File: src/rtl/vector_control_seq.sv
// Sequenced vector opcode decoder: accepts one opcode + vector length, then
// issues the registered datapath controls as a stream of lane-group beats.
module vector_control_seq #(
    parameter int NUM_LANES  = 4,
    parameter int VLEN_W     = 8,
    parameter int DIV_CYCLES = 4
) (
    input  logic                 clk,
    input  logic                 rst,
    input  logic                 in_valid,
    output logic                 in_ready,
    input  logic [3:0]           opcode,
    input  logic [VLEN_W-1:0]    vlen,
    output logic                 out_valid,
    input  logic                 out_ready,
    output logic                 regWrite,
    output logic                 aluSrc,
    output logic                 PCSrc,
    output logic                 immSrc,
    output logic                 flagUpdate,
    output logic                 memToReg,
    output logic                 memWrite,
    output logic                 ra2Src,
    output logic                 ra1Src,
    output logic                 aluSrc1,
    output logic                 aluSrc2,
    output logic                 zeroToAlu,
    output logic [2:0]           aluControl,
    output logic [VLEN_W-1:0]    elem_idx,
    output logic [NUM_LANES-1:0] lane_mask,
    output logic                 last,
    output logic                 illegal
);

    localparam int LANE_SHIFT = (NUM_LANES > 1) ? $clog2(NUM_LANES) : 0;
    localparam int WAIT_W     = (DIV_CYCLES > 2) ? $clog2(DIV_CYCLES - 1) : 1;
    localparam logic [WAIT_W-1:0] WAIT_LOAD =
        (DIV_CYCLES > 2) ? WAIT_W'(DIV_CYCLES - 2) : '0;
    localparam logic [VLEN_W-1:0] LANE_STEP = VLEN_W'(NUM_LANES);
    localparam bit DIV_STALLS = (DIV_CYCLES > 1);

    typedef enum logic [1:0] {
        IDLE,
        WAIT,
        ISSUE
    } state_t;

    typedef enum logic [3:0] {
        OP_MUL    = 4'b0000,
        OP_DIV    = 4'b0001,
        OP_LOAD   = 4'b0010,
        OP_STORE  = 4'b0011,
        OP_ADD    = 4'b0100,
        OP_SUB    = 4'b0101,
        OP_ADDI   = 4'b0110,
        OP_SUBI   = 4'b0111,
        OP_BRANCH = 4'b1000,
        OP_BEQ    = 4'b1001
    } opcode_t;

    typedef struct packed {
        logic       reg_write;
        logic       alu_src;
        logic       pc_src;
        logic       imm_src;
        logic       flag_update;
        logic       mem_to_reg;
        logic       mem_write;
        logic       ra2_src;
        logic       ra1_src;
        logic       alu_src1;
        logic       alu_src2;
        logic       zero_to_alu;
        logic [2:0] alu_control;
        logic       illegal;
    } ctrl_t;

    state_t              state;
    state_t              state_d;
    ctrl_t               dec;
    ctrl_t               ctrl_q;
    logic                single_beat_d;
    logic                accept;
    logic                advance;
    logic                load_wait;
    logic                is_div_q;
    logic [WAIT_W-1:0]   wait_cnt;
    logic [VLEN_W-1:0]   vlen_q;
    logic [VLEN_W-1:0]   beats_left;
    logic [VLEN_W-1:0]   vlen_eff;
    logic [VLEN_W-1:0]   first_left;
    logic [NUM_LANES-1:0] first_mask;
    logic [VLEN_W-1:0]   elem_next;
    logic                final_next;
    logic [NUM_LANES-1:0] mask_next;

    // Lanes 0..count-1 active; count is always in 1..NUM_LANES where used.
    function automatic logic [NUM_LANES-1:0] lane_fill(input logic [VLEN_W-1:0] count);
        logic [NUM_LANES-1:0] m;
        m = '0;
        for (int unsigned i = 0; i < NUM_LANES; i++) begin
            m[i] = (i < 32'(count));
        end
        return m;
    endfunction

    always_comb begin
        dec           = '0;
        single_beat_d = 1'b0;
        case (opcode)
            OP_MUL: begin
                dec.alu_control = 3'b001;
                dec.reg_write   = 1'b1;
                dec.flag_update = 1'b1;
                dec.mem_to_reg  = 1'b1;
            end
            OP_DIV: begin
                dec.alu_control = 3'b010;
                dec.reg_write   = 1'b1;
                dec.flag_update = 1'b1;
                dec.mem_to_reg  = 1'b1;
            end
            OP_LOAD: begin
                dec.reg_write   = 1'b1;
                dec.alu_src     = 1'b1;
                dec.flag_update = 1'b1;
                dec.imm_src     = 1'b1;
                dec.alu_src1    = 1'b1;
                dec.zero_to_alu = 1'b1;
            end
            OP_STORE: begin
                dec.alu_src     = 1'b1;
                dec.imm_src     = 1'b1;
                dec.mem_write   = 1'b1;
                dec.ra2_src     = 1'b1;
                dec.alu_src1    = 1'b1;
                dec.zero_to_alu = 1'b1;
            end
            OP_ADD, OP_SUB: begin
                dec.alu_control = (opcode == OP_SUB) ? 3'b100 : 3'b000;
                dec.reg_write   = 1'b1;
                dec.flag_update = 1'b1;
                dec.mem_to_reg  = 1'b1;
            end
            OP_ADDI, OP_SUBI: begin
                dec.alu_control = (opcode == OP_SUBI) ? 3'b100 : 3'b000;
                dec.reg_write   = 1'b1;
                dec.alu_src     = 1'b1;
                dec.flag_update = 1'b1;
                dec.mem_to_reg  = 1'b1;
                dec.alu_src1    = 1'b1;
                dec.zero_to_alu = 1'b1;
            end
            OP_BRANCH: begin
                dec.alu_src     = 1'b1;
                dec.pc_src      = 1'b1;
                dec.flag_update = 1'b1;
                dec.mem_to_reg  = 1'b1;
                dec.ra2_src     = 1'b1;
                dec.ra1_src     = 1'b1;
                dec.alu_src1    = 1'b1;
                dec.zero_to_alu = 1'b1;
                single_beat_d   = 1'b1;
            end
            OP_BEQ: begin
                dec.alu_control = 3'b011;
                dec.pc_src      = 1'b1;
                dec.flag_update = 1'b1;
                dec.mem_to_reg  = 1'b1;
                single_beat_d   = 1'b1;
            end
            default: begin
                dec.mem_to_reg  = 1'b1;
                dec.illegal     = 1'b1;
                single_beat_d   = 1'b1;
            end
        endcase
    end

    // beats_left holds (beats remaining - 1), so it never exceeds vlen-1 and
    // fits in VLEN_W bits even for the largest vector length.
    always_comb begin
        vlen_eff   = (vlen == '0) ? VLEN_W'(1) : vlen;
        first_left = single_beat_d ? '0 : ((vlen_eff - VLEN_W'(1)) >> LANE_SHIFT);
        if (first_left != '0) begin
            first_mask = '1;
        end else if (single_beat_d) begin
            first_mask = lane_fill(VLEN_W'(1));
        end else begin
            first_mask = lane_fill(vlen_eff);
        end
    end

    always_comb begin
        elem_next  = elem_idx + LANE_STEP;
        final_next = (beats_left == VLEN_W'(1));
        mask_next  = final_next ? lane_fill(vlen_q - elem_next) : '1;
    end

    assign in_ready = (state == IDLE) & ~rst;

    always_ff @(posedge clk) begin
        if (rst) begin
            state <= IDLE;
        end else begin
            state <= state_d;
        end
    end

    always_comb begin
        state_d   = state;
        out_valid = 1'b0;
        accept    = 1'b0;
        advance   = 1'b0;
        load_wait = 1'b0;
        case (state)
            IDLE: begin
                if (in_valid && in_ready) begin
                    accept = 1'b1;
                    if (opcode == OP_DIV && DIV_STALLS) begin
                        state_d   = WAIT;
                        load_wait = 1'b1;
                    end else begin
                        state_d = ISSUE;
                    end
                end
            end
            WAIT: begin
                if (wait_cnt == '0) begin
                    state_d = ISSUE;
                end
            end
            ISSUE: begin
                out_valid = 1'b1;
                if (out_ready) begin
                    if (last) begin
                        state_d = IDLE;
                    end else begin
                        advance = 1'b1;
                        if (is_div_q && DIV_STALLS) begin
                            state_d   = WAIT;
                            load_wait = 1'b1;
                        end
                    end
                end
            end
            default: state_d = IDLE;
        endcase
    end

    always_ff @(posedge clk) begin
        if (rst) begin
            ctrl_q     <= '0;
            vlen_q     <= '0;
            elem_idx   <= '0;
            beats_left <= '0;
            lane_mask  <= '0;
            last       <= 1'b0;
            is_div_q   <= 1'b0;
            wait_cnt   <= '0;
        end else begin
            if (accept) begin
                ctrl_q     <= dec;
                vlen_q     <= vlen_eff;
                elem_idx   <= '0;
                beats_left <= first_left;
                lane_mask  <= first_mask;
                last       <= (first_left == '0);
                is_div_q   <= (opcode == OP_DIV);
            end else if (advance) begin
                elem_idx   <= elem_next;
                beats_left <= beats_left - VLEN_W'(1);
                lane_mask  <= mask_next;
                last       <= final_next;
            end
            if (load_wait) begin
                wait_cnt <= WAIT_LOAD;
            end else if (state == WAIT && wait_cnt != '0) begin
                wait_cnt <= wait_cnt - WAIT_W'(1);
            end
        end
    end

    assign regWrite   = ctrl_q.reg_write;
    assign aluSrc     = ctrl_q.alu_src;
    assign PCSrc      = ctrl_q.pc_src;
    assign immSrc     = ctrl_q.imm_src;
    assign flagUpdate = ctrl_q.flag_update;
    assign memToReg   = ctrl_q.mem_to_reg;
    assign memWrite   = ctrl_q.mem_write;
    assign ra2Src     = ctrl_q.ra2_src;
    assign ra1Src     = ctrl_q.ra1_src;
    assign aluSrc1    = ctrl_q.alu_src1;
    assign aluSrc2    = ctrl_q.alu_src2;
    assign zeroToAlu  = ctrl_q.zero_to_alu;
    assign aluControl = ctrl_q.alu_control;
    assign illegal    = ctrl_q.illegal;

endmodule

File: config.mk
export PLATFORM = ihp-sg13g2
export DESIGN_NAME = vector_control_seq
export DESIGN_NICKNAME = d
export VERILOG_FILES = /design/src/rtl/vector_control_seq.sv
export SDC_FILE = /design/constraint.sdc
export NUM_CORES = 1
export LEC_CHECK = 0
export ABC_CLOCK_PERIOD_IN_PS = 3100
export BUFFER_PORTS_ARGS = -buffer_cell sg13g2_buf_2
export CORE_ASPECT_RATIO = 1.4
export CORE_MARGIN = 20
export CORE_UTILIZATION = 60
export DETAILED_ROUTE_END_ITERATION = 8
export PLACE_DENSITY = 0.92
export REMOVE_ABC_BUFFERS = 1
export SETUP_SLACK_MARGIN = 0.5
export SYNTH_ARGS = -nofsm -noshare
export SYNTH_HDL_FRONTEND = slang
export SYNTH_SLANG_ARGS = --single-unit
File: constraint.sdc
create_clock -name clk -period 3.1 [get_ports clk]
set_input_delay 0.31 -clock clk [delete_from_list [all_inputs] [get_ports clk]]
set_output_delay 0.31 -clock clk [all_outputs]
set_load 0.01 [all_outputs]
### Word level (Yosys, flattened, before mapping)

Index checks and enable logic that the tools add are counted.

| storage, ports and cells | value |
|---|---|
| register bits | 47 |
| latch bits | 0 |
| memory bits (writable) | 0 |
| memory bits (read-only) | 0 |
| bits of input ports | 16 |
| output and inout port bits | 31 |
| memories kept | 0 |

| operators by class | value |
|---|---|
| add/subtract/negate cells | 5 |
| multiply operators | 0 |
| divide/modulo/power cells | 0 |
| order comparisons | 8 |
| equal/unequal tests | 16 |
| shifts and indexed selects | 0 |
| mux-type cells | 45 |
| bitwise operators | 2 |
| reduce and logical (&&, ||, !) cells | 24 |

Operators by type and width:

| cell | number |
|---|---|
| 1-bit by 8-bit less-than comparator with 1-bit output (first input constant) | 4 |
| 2-bit by 8-bit less-than comparator with 1-bit output (first input constant) | 4 |
| 8-bit 2-to-1 mux | 3 |
| 1-bit 2-to-1 mux | 23 |
| 4-bit 2-to-1 mux | 5 |
| 4-bit by 3-bit equality test with 1-bit output (second input constant) | 4 |
| 8-bit logical NOT | 2 |
| 2-bit 2-to-1 mux | 8 |
| 8-bit by 1-bit subtractor with 8-bit output (second input constant) | 2 |
| 3-bit case mux with 5 select lines | 1 |
| 2-bit OR reduction | 7 |
| 10-bit OR reduction | 1 |
| 9-bit OR reduction | 1 |
| 8-bit by 3-bit adder with 8-bit output (second input constant) | 1 |
| 4-bit by 2-bit equality test with 1-bit output (second input constant) | 2 |
| 4-bit equality test (second input constant) | 2 |
| 8-bit by 1-bit equality test with 1-bit output (second input constant) | 1 |
| 8-bit nonzero test | 1 |
| 8-bit OR reduction | 1 |
| 8-bit subtractor | 1 |
| 7-bit OR reduction | 1 |
| 3-bit 2-to-1 mux | 2 |
| 6-bit 2-to-1 mux | 1 |
| 2-bit case mux with 3 select lines | 1 |
| 16 further kinds | 21 |

### Longest topological paths before layout

Gate-level depths: netlist of the first run.

| logic depth | value |
|---|---|
| depth in word-level cells | 7 |
| mapped depth | 6 |
| depth with buffers taken out | 5 |

### Least setup slack after synthesis of the first run

Ideal clock, no wire load.

| timing | value |
|---|---|
| path type | register to register |
| start point | register elem_idx[3] |
| end point | register lane_mask[1] |
| setup time | 139 ps |
| data arrival time | 1021 ps |
| path slack | 1940 ps |
| cell stages (with the launch flop) | 6 |
| buffers on the path | 0 |
| period minus slack after synthesis | 1160 ps |
| cell sequence | dfrbpq_1 -> nand4_1 -> xnor2_1 -> a221oi_1 -> nor3_1 -> a221oi_1 |

| on the way | value |
|---|---|
| cells in the longest elaborated chain, start to end | 6 |

Ends and longest elaborated chain:

| element | line | RTL |
|---|---|---|
| start, declared | 29 | `output logic [VLEN_W-1:0] elem_idx,` |
| start signal, assigned | 271 | `elem_idx <= elem_next;` |
| 8-bit by 3-bit adder with 8-bit output | 195 | `elem_next = elem_idx + LANE_STEP;` |
| 8-bit subtractor | 197 | `mask_next = final_next ? lane_fill(vlen_q - elem_next) : '1;` |
| 1-bit by 8-bit less-than comparator with 1-bit output | 102 | `m[i] = (i < 32'(count));` |
| 4-bit 2-to-1 mux | 197 |  |
| 4-bit 2-to-1 mux | 270 | `end else if (advance) begin` |
| 4-bit 2-to-1 mux | 262 | `if (accept) begin` |
| end signal, assigned | 267 | `lane_mask <= first_mask;` |
| end signal, assigned | 273 | `lane_mask <= mask_next;` |
| end, declared | 30 | `output logic [NUM_LANES-1:0] lane_mask,` |

Every way passes these cells. The select of a mux whose other input is x is not followed.
A chain may end at the register's enable or synchronous reset.

### Worst setup path after layout of the first run

| timing | value |
|---|---|
| start point | register state[1] |
| end point | register lane_mask[2] |

| on the way | value |
|---|---|
| cells in the longest elaborated chain, start to end | 6 |
| elaborated cells on any way between the ends | 9 |
| those cells by class | eq/ne (1); mux (4); bitwise (1); reduce/logical (3) |

Ends and longest elaborated chain:

| element | line | RTL |
|---|---|---|
| start, declared | 78 | `state_t state;` |
| start signal, assigned | 206 | `state <= state_d;` |
| 2-bit logical NOT | 200, 216 |  |
| 1-bit AND | 200 | `assign in_ready = (state == IDLE) & ~rst;` |
| 1-bit logical AND | 218 | `if (in_valid && in_ready) begin` |
| 1-bit 2-to-1 mux | 218 |  |
| 1-bit 2-to-1 mux | 216 | `case (state)` |
| 4-bit 2-to-1 mux / 2-bit nonzero test (equally long branches) | n/a |  |

Parallel ways exist; a longest one is shown, timed or not.

==> impl_metrics.csv, run 1 <==
group,metric,value,unit
synth,netlist_area,4450,µm²
critical_path,critPathCaptureType,"register",
timing,drv_fanout,0,
power,power.leakage,137,nW
detailed_routing,via_per_inst,5.82,
cells_and_area,fin_util,74.4,%
power,powerDensity,227,nW/µm²
timing,maxSlewHeadroom,85.1,%
synth,ys_ff_latch,45,
floorplan,die_area,16000,µm²
critical_path,path_max_fanout,6,
synth,synth_commonest_cells,"dfrbpq_1, nand2_1, o21ai_1",
cells_and_area,synthToLayoutAreaGrowth,19.1,%
cells_and_area,nets,401,
flow_run,max_cap_violations,0,
power,pwr-share-clk,19.5,%
synth,synth_top_area_share,49.5,%
clocking,clock_latency,0.23,ns
detailed_routing,drt_first_iter_violations,167,
detailed_routing,wirelength_metal2,5340,µm
critical_path,cp_data_required_time,3.19,ns
clocking,hold_buffers,0,
synth,yosysSeqAreaShare,49.5,%
power,ir_drop,1.86,mV
synth,yosys_most_used_dff,"dfrbpq_1",
clocking,clock_sinks,45,
floorplan,floorplan.rows,26,
power,internal_power,0.986,mW
timing,hold_viol_final,0,
floorplan,tapCellCount,0,
min_path,hp-class,"in -> reg",
timing,timing.final.crit_share,45.3,%
placed_design,gp_congestion,0.506,
floorplan,die_w,113,µm
timing,setup_ws,1.69,ns
power,switching_power,0.219,mW
grt,overflow,0,
timing,finalCriticalPeriod,1.41,ns
timing,finalSetupTns,0,ns
floorplan,die_height,142,µm
placed_design,portBuffers,43,
power,p_total,1.21,mW
detailed_routing,ant_nets,0,
power,p_comb_share,10.5,%
critical_path,start_kind,"register",
synth,netlist_instances,288,
synth,synth_cell_types,28,
clocking,clk_path_buf_depth,2,
cells_and_area,drive_gt1_share,14.0,%
timing,timing.fmax,712,MHz
clocking,cts_setup_buffers,0,
clocking,cts_tree,"done",
detailed_routing,dr.pass1.iters,4,
detailed_routing,wl_metal4,238,µm
detailed_routing,drc,0,
synth,syn_area_per_cell,15.5,µm²
placed_design,preCtsSetupSlack,1.65,ns
timing,rsz0062_at_grt,"false",
floorplan,start_util,62.5,%
clocking,root_buffer,"buf_4",
clocking,path_clk_slew,0.04,ns
detailed_routing,wl_per_cell,23.1,µm
timing,drv_slew,0,
grt,antenna_found_initial,0,
detailed_routing,vias,2247,
cells_and_area,num_antenna_cells,0,
synth,yosys_warnings,1,
power,switching_share,18.1,%
grt,grt_max_degree,9,
grt,track_usage,8.23,%
timing,worst_pin_slew,0.373,ns
clocking,htreeDepth,3,
detailed_routing,postRouteWirelength,8910,µm
power,sequentialPowerShare,70.0,%
synth,synth.most_common_cell,"dfrbpq_1",
timing,hold_slack,0.237,ns
synth,synth_top_area_cell,"dfrbpq_1",
grt,grt_pass1_wl,14200,µm
synth,synthTopCellsByArea,"dfrbpq_1, o21ai_1, nand2_1",
outcome,status,"finished clean",
clocking,post_cts_resized,0,
critical_path,arrival,1.50,ns
clocking,cts_buffers,9,
placed_design,dpl.hpwl,7190,µm
grt,grt_pass1_vias,2188,
detailed_routing,wl_metal3,3330,µm
floorplan,boundaryPins,47,
timing,finalSetupViolCount,0,
timing,fin_worst_skew,0.00525,ns
floorplan,core_region_area,7120,µm²
critical_path,critPathKind,"reg -> reg",
-- routing by layer --
| layer | share of wire [%] | global-route usage [%] |
|---|---|---|
| Metal4 | 2.7 | 0.275 |
| Metal5 | 0 | 0 |
| Metal2 | 60 | 24.1 |
| Metal3 | 37 | 10.4 |
-- power groups by stage --
stage / logic [mW] / clock network, mW / registers, mW
floorplan: 0.0719 / 0 / 0.852
global placement: 0.121 / 0 / 0.853
detailed placement: 0.125 / 0 / 0.853
CTS: 0.125 / 0.241 / 0.843
global route: 0.140 / 0.262 / 0.845
finish: 0.127 / 0.235 / 0.844
-- layout make-up --
cell class	instances	area, µm²
clock buffers	9	131
tie cells	48	348
fillers	336	1820
inverters	12	65.3
clock inverters	3	16.3
flip-flops and latches	45	2200
repair buffers	54	470
multi-input cells	215	2070
-- registers in the layout (all words and copies together), names as in the netlist --
name / cells
ra2Src: 1
zeroToAlu: 1
memWrite: 1
ra1Src: 1
elem_idx: 6
memToReg: 1
lane_mask: 4
regWrite: 1
vlen_q: 8
wait_cnt: 2
PCSrc: 1
illegal: 1
beats_left: 8
immSrc: 1
state: 2
flagUpdate: 1
aluControl: 3
last: 1
is_div_q: 1
-- final timing paths --
kind                            startpoint           end  slack, ns  cells after the start
worst max-delay path              state[1]  lane_mask[2]       1.69                      5
worst min-delay path                   rst   wait_cnt[1]       0.24                      2
worst max register to register    state[1]  lane_mask[2]       1.69                      5
worst min register to register       PCSrc         PCSrc       0.30                      2
-- cells in the final DEF (no fill, tap or decap), types with 4 or more instances in the layout --
cell type and count:
and2_1 10, xor2_1 6, a221oi_1 7, buf_1 11
dfrbpq_1 45, buf_4 9, tiehi 45, nor2b_1 11
inv_1 15, nor3_1 17, nand3_1 7, nand3b_1 4
nand2_1 39, buf_2 43, xnor2_1 12, a21oi_1 13
o21ai_1 34, a22oi_1 6, nand2b_1 4, or2_1 7
nor2_1 23
-- kinds of logic after synthesis --
| family | count (synthesis) | synth area share, % |
|---|---|---|
| compound gates | 61 | 13.6 |
| simple gates | 133 | 25.7 |
| mux | 3 | 1.22 |
| xor+xnor | 18 | 5.87 |
| buf+inv | 26 | 3.75 |
| other cells | 2 | 0.326 |
| flops | 45 | 49.5 |
-- critical path: stages (launching register included) --
cell,delay [ns]
dfrbpq_1,0.25
nand2_1,0.15
nor2_1,0.25
nand4_1,0.22
nor3_1,0.26
a221oi_1,0.14
-- through the flow --
step,cells,instance area (µm²)
floorplan,320,4680
global placement,374,5150
detailed placement,374,5150
CTS,386,5300
global route,386,5300
finish,386,5300
Note: power is estimated with default switching activity, not from simulation.
==> inputs of run 2 (changes only) <==
--- a/config.mk
+++ b/config.mk
@@ -5,13 +5,14 @@
 export SDC_FILE = /design/constraint.sdc
 export NUM_CORES = 1
 export LEC_CHECK = 0
-export ABC_CLOCK_PERIOD_IN_PS = 3100
+export ABC_AREA = 1
+export ABC_CLOCK_PERIOD_IN_PS = 1100
 export BUFFER_PORTS_ARGS = -buffer_cell sg13g2_buf_2
 export CORE_ASPECT_RATIO = 1.4
 export CORE_MARGIN = 20
-export CORE_UTILIZATION = 60
+export CORE_UTILIZATION = 51
 export DETAILED_ROUTE_END_ITERATION = 8
-export PLACE_DENSITY = 0.92
+export PLACE_DENSITY = 0.84
 export REMOVE_ABC_BUFFERS = 1
 export SETUP_SLACK_MARGIN = 0.5
 export SYNTH_ARGS = -nofsm -noshare
==> constraint.sdc (replaced) <==
create_clock -name clk -period 1.1 [get_ports clk]
set_input_delay 0.11 -clock clk [delete_from_list [all_inputs] [get_ports clk]]
set_output_delay 0.11 -clock clk [all_outputs]
set_load 0.01 [all_outputs]
==> impl_metrics.csv, run 2 <==
group,metric,value,unit
critical_path,critPathKind,"reg -> reg",
cells_and_area,synthToLayoutAreaGrowth,60.9,%
cells_and_area,n_fill_cell,269,
clocking,path_clk_slew,0.05,ns
timing,finalCriticalPeriod,1.34,ns
clocking,clk_path_buf_depth,2,
clocking,cts_buffers,9,
power,switching_power,1.47,mW
synth,synth_commonest_cells,"nand2_1, inv_1, dfrbpq_1",
cells_and_area,mostFrequentLayoutCells,"buf_1, tiehi, inv_1, buf_2, nand2_1",
power,internal_power,3.86,mW
placed_design,dp.cells,465,
critical_path,start_kind,"register",
synth,netlist_area,4550,µm²
grt,overflow,0,
timing,maxSlewHeadroom,90.7,%
floorplan,start_util,54.0,%
critical_path,regToRegEndpoint,"lane_mask[0]",
critical_path,arrival,1.46,ns
cells_and_area,fin_util,86.9,%
critical_path,critPathCaptureType,"register",
floorplan,die_height,152,µm
critical_path,cp_slowest_cell,"dfrbpq_2",
grt,antenna_found_initial,0,
cells_and_area,nets,553,
min_path,hp-class,"in -> reg",
power,switching_share,27.6,%
synth,synth.most_common_cell,"nand2_1",
synth,synth_top_area_cell,"dfrbpq_1",
critical_path,slowest_delay,0.21,ns
clocking,cts_tree,"done",
critical_path,r2r_slack,-0.24,ns
detailed_routing,dr.pass1.iters,4,
synth,yosysSeqAreaShare,48.4,%
cells_and_area,seqCellArea,2230,µm²
critical_path,path_max_fanout,4,
detailed_routing,postRouteWirelength,14400,µm
cells_and_area,finalInstanceArea,7330,µm²
synth,synth_cell_types,28,
min_path,hold_path_startpoint,"vlen[0]",
detailed_routing,drc,0,
cells_and_area,multiInputGateArea,2210,µm²
clocking,htreeDepth,3,
min_path,worstHoldEndpoint,"vlen_q[0]",
grt,grt_max_degree,9,
min_path,holdPathStages,4,
timing,finalSetupViolCount,42,
cells_and_area,final_common_cell,"buf_1",
synth,ys_ff_latch,45,
clocking,hold_buffers,0,
timing,hold_slack,0.142,ns
critical_path,cp_data_required_time,1.22,ns
power,p_comb_share,36.6,%
clocking,root_buffer,"buf_4",
placed_design,dpl.hpwl,7740,µm
critical_path,crit_chain,"nand3_1 > buf_1 > nand2_1 > nand2_1 > nand2_1 > nor2_2 > nand2_2 > nor2_2 > nand4_1 > nor2b_1 > a21oi_1",
power,pwr-share-clk,12.9,%
cells_and_area,drive_gt1_share,33.5,%
grt,grt_pass1_vias,2859,
floorplan,tapCellCount,0,
synth,synth_top_area_share,48.4,%
power,sequentialPowerShare,50.4,%
clocking,clock_latency,0.24,ns
placed_design,placedInstanceArea,5660,µm²
critical_path,critical_path.top_delay_family,"simple AND/OR/NAND/NOR gates",
power,power.leakage,146,nW
critical_path,crit_buf_inv,1,
cells_and_area,num_antenna_cells,0,
timing,hold_viol_final,0,
timing,finalSetupTns,-3.12,ns
synth,synthTopCellsByArea,"dfrbpq_1, nand2_1, a21oi_1",
grt,grt_pass1_wl,19000,µm
clocking,clock_sinks,45,
critical_path,r2r_start,"elem_idx[4]",
detailed_routing,vias,3241,
power,powerDensity,728,nW/µm²
outcome,failed_checks,"setup timing",
detailed_routing,wl_per_cell,26.9,µm
synth,yosys_most_used_dff,"dfrbpq_1",
timing,worst_pin_slew,0.233,ns
power,ir_drop,6.36,mV
floorplan,boundaryPins,47,
floorplan,die_area,18200,µm²
floorplan,die_w,120,µm
timing,drv_slew,0,
critical_path,r2r_cells,11,
critical_path,crit_top_cell,"nand2_1",
floorplan,core_region_area,8430,µm²
timing,timing.final.crit_share,122,%
timing,timing.fmax,744,MHz
placed_design,portBuffers,43,
synth,netlist_instances,325,
outcome,status,"finished, violations left",
flow_run,max_cap_violations,0,
timing,setup_ws,-0.245,ns
cells_and_area,reg_top3,"beats_left: 8 flops, vlen_q: 8 flops, elem_idx: 6 flops",
timing,fin_worst_skew,0.00524,ns
placed_design,gp_congestion,0.528,
cells_and_area,fin_cells,538,
floorplan,floorplan.rows,28,
detailed_routing,drt_first_iter_violations,217,
timing,drv_fanout,0,
synth,yosys_warnings,1,
grt,track_usage,9.54,%
synth,syn_area_per_cell,14.0,µm²
detailed_routing,via_per_inst,6.02,
detailed_routing,ant_nets,0,
timing,rsz0062_at_grt,"true",
==> run 2: cell count changes after synthesis, sizes merged, moves of 8 or more <==
cell	before	now
nor2	24	32
a21o	1	9
nand2	39	61
a21oi	13	29
inv	12	49
and2	10	2
xnor2	12	4
nand3	7	19
==> run 2: worst max path at each step <==
stage                     start  depth (start not counted)       endpoint  slack [ns]
global placement    elem_idx[3]                         10   lane_mask[0]       -0.08
CTS                 elem_idx[2]                          9   lane_mask[3]       -0.11
finish              elem_idx[4]                         11   lane_mask[0]       -0.24
floorplan              state[0]                          7  beats_left[4]       -0.23
global route        elem_idx[4]                         11   lane_mask[0]       -0.35
detailed placement  elem_idx[3]                          9   lane_mask[3]       -0.11
==> run 2: metal layers <==
layer	GRT usage (%)	routed length [µm]	up-vias
Metal1	-	-	1468
Metal2	27.0	7500	1491
Metal3	11.7	4860	275
Metal4	1.34	2050	7
Metal5	0	45	-
==> run 2: kinds of logic (layout without fill, tap and decap cells) <==
logic type             count (synthesis)  after routing  synth area share (%)
buffers and inverters                 61            228                  8.05
XOR/XNOR                               5              5                  1.59
flip-flops                            45             45                  48.4
AND/OR/NAND/NOR                      142            142                  26.6
other                                  2             48                 0.319
AO/OA/AOI/OAI                         70             70                  15.0
==> run 2: worst min-delay path: cells and delay by family <==
kind	cells	cell delay, ns
buf+inv	2	0.12
compound gates	2	0.11
==> run 2: final cells by class <==
cell class | instances | area share [%]
Sequential cell | 45 | 30.4
Multi-Input combinational cell | 217 | 30.2
Timing Repair Buffer | 167 | 28.4
Tie cell | 48 | 4.75
Inverter | 49 | 4.21
Clock buffer | 9 | 1.78
Clock inverter | 3 | 0.223
==> run 2: power groups by stage <==
stage	Combinational (mW)	Clock [mW]	Sequential, mW
after CTS	1.60	0.691	2.66
after global placement	1.01	0	2.66
after global routing	2.08	0.755	2.70
after detailed placement	1.04	0	2.67
final	1.96	0.690	2.69
after floorplan	0.569	0	2.68
==> run 2: stage by stage <==
stage	setup WS, ns	power [mW]
final	-0.245	5.33
after global routing	-0.355	5.53
after floorplan	-0.230	3.25
after CTS	-0.113	4.96
after global placement	-0.0801	3.67
after detailed placement	-0.106	3.71
==> run 2: timing repair <==
action | in CTS | in global routing
setup buffers | 41 | 20
setup endpoints to repair | 73 | 73
gates resized for setup | 103 | 47
pin swaps | 33 | 35
==> inputs of run 3 (changes only) <==
--- a/config.mk
+++ b/config.mk
@@ -7,14 +7,15 @@
 export LEC_CHECK = 0
 export ABC_AREA = 1
 export ABC_CLOCK_PERIOD_IN_PS = 1100
-export BUFFER_PORTS_ARGS = -buffer_cell sg13g2_buf_2
 export CORE_ASPECT_RATIO = 1.4
 export CORE_MARGIN = 20
-export CORE_UTILIZATION = 51
+export CORE_UTILIZATION = 56
 export DETAILED_ROUTE_END_ITERATION = 8
-export PLACE_DENSITY = 0.84
+export DONT_BUFFER_PORTS = 1
+export PLACE_DENSITY = 0.83
 export REMOVE_ABC_BUFFERS = 1
 export SETUP_SLACK_MARGIN = 0.5
+export SKIP_LAST_GASP = 1
 export SYNTH_ARGS = -nofsm -noshare
 export SYNTH_HDL_FRONTEND = slang
 export SYNTH_SLANG_ARGS = --single-unit
==> impl_metrics.csv, run 3 (synthesis gave the netlist of run 2 again) <==
group,metric,value,unit
floorplan,floorplan.rows,27,
timing,timing.fmax,799,MHz
timing,finalSetupTns,-1.03,ns
cells_and_area,fin_util,84.0,%
critical_path,critPathCaptureType,"register",
grt,top_usage_layer,"Metal2",
critical_path,cp_slowest_cell,"dfrbpq_2",
timing,drv_fanout,0,
detailed_routing,via_per_inst,6.31,
cells_and_area,synthToLayoutAreaGrowth,42.8,%
placed_design,portBuffers,0,
cells_and_area,reg_top3,"beats_left: 8 flops, vlen_q: 8 flops, elem_idx: 6 flops",
timing,rsz0062_at_grt,"true",
critical_path,slowest_delay,0.21,ns
clocking,htreeDepth,3,
grt,antenna_found_initial,0,
power,ir_drop,8.20,mV
outcome,failed_checks,"setup timing",
timing,fin_worst_skew,0.00718,ns
timing,finalCriticalPeriod,1.25,ns
critical_path,crit_chain,"nand2_2 > buf_1 > nor2_2 > nand2_2 > nand2_1 > nand3_1 > nand2_2 > nor2_2 > and2_1 > a21o_1 > a21oi_2",
detailed_routing,ant_nets,0,
floorplan,start_util,58.8,%
floorplan,boundaryPins,47,
critical_path,crit_top_cell,"nand2_2",
placed_design,dpl.hpwl,7560,µm
power,p_total,5.05,mW
flow_run,max_cap_violations,0,
placed_design,gp_congestion,0.525,
grt,track_usage,9.01,%
cells_and_area,nets,476,
detailed_routing,wl_per_cell,29.1,µm
detailed_routing,dr.pass1.iters,4,
critical_path,critPathKind,"reg -> reg",
grt,use_metal2,26.2,%
cells_and_area,num_antenna_cells,0,
floorplan,core_region_area,7740,µm²
cells_and_area,mostFrequentLayoutCells,"buf_1, tiehi, inv_1, nand2_1",
grt,grt_use_metal4,1.04,%
clocking,clock_latency,0.23,ns
clocking,clk_path_buf_depth,2,
critical_path,arrival,1.36,ns
min_path,hp-class,"in -> reg",
clocking,cts_tree,"done",
power,powerDensity,777,nW/µm²
timing,maxSlewHeadroom,90.3,%
floorplan,die_height,147,µm
outcome,status,"finished, violations left",
critical_path,start_kind,"register",
timing,finalSetupViolCount,22,
timing,worst_pin_slew,0.244,ns
cells_and_area,final_common_cell,"buf_1",
clocking,root_buffer,"buf_4",
timing,timing.final.crit_share,114,%
clocking,clock_sinks,45,
floorplan,die_area,17000,µm²
critical_path,cp_data_required_time,1.20,ns
placed_design,preCtsSetupSlack,-0.156,ns
critical_path,path_max_fanout,5,
timing,setup_ws,-0.152,ns
cells_and_area,drive_gt1_share,28.9,%
grt,grt_pass1_wl,16800,µm
timing,hold_viol_final,0,
cells_and_area,finalInstanceArea,6500,µm²
detailed_routing,vias,2907,
grt,grt_pass1_vias,2485,
floorplan,tapCellCount,0,
placed_design,placedInstanceArea,5170,µm²
detailed_routing,postRouteWirelength,13400,µm
grt,grt_max_degree,12,
power,power.leakage,141,nW
floorplan,die_w,116,µm
timing,drv_slew,0,
detailed_routing,drt_first_iter_violations,369,
clocking,cts_buffers,9,
detailed_routing,drc,0,
grt,overflow,0,
grt,grt_use_metal3,11.1,%
clocking,path_clk_slew,0.05,ns
-- run 3: cell types whose count changed in the layout (fill, tap and decap cells not counted), sizes merged --
cell / before / now
dlygate4sd3: 0 / 5
buf: 176 / 94
-- run 3: final timing paths --
path	from	end	slack, ns	cells after the start
setup / recovery	elem_idx[2]	lane_mask[3]	-0.15	11
hold / removal	vlen[0]	vlen_q[0]	0.01	2
setup reg to reg	elem_idx[2]	lane_mask[3]	-0.15	11
hold reg to reg	vlen_q[5]	vlen_q[5]	0.32	2
-- run 3: worst max-delay path, delay by kind of cell (launching register included) --
family / cells / cell delay (ns)
DFF: 1 / 0.21
buffers and inverters: 1 / 0.10
AOI/OAI and AO/OA: 2 / 0.19
and+or+nand+nor: 8 / 0.61
-- run 3: cell type report --
cell class                      instances  area, µm²
Sequential cell                        45       2240
Multi-Input combinational cell        217       2170
Timing Repair Buffer                   90       1280
Fill cell                             247       1240
Tie cell                               48        348
Inverter                               49        318
Clock buffer                            9        131
Clock inverter                          3       16.3
-- run 3: power by group --
group	internal [mW]	switching (mW)
registers	2.56	0.154
logic	0.806	0.832
clock network	0.310	0.389
-- run 3: metrics by stage --
stage | instances | hold WS [ns]
after floorplan | 359 | 0.163
after global placement | 408 | 0.170
after detailed placement | 408 | 0.179
after CTS | 446 | -0.0153
after global routing | 461 | 0.00441
final | 461 | 0.0129
-- run 3: repair_timing --
action	in CTS	in global routing
resized for setup	92	42
hold buffers	5	0
hold endpoints to repair	16	0
pin swaps	22	19
setup endpoints to repair	57	64
setup buffers	21	14
-- run 3: routing by layer --
metal	routed length, µm	vias up
Metal4	1710	8
Metal5	62	-
Metal2	7150	1338
Metal1	-	1314
Metal3	4510	247
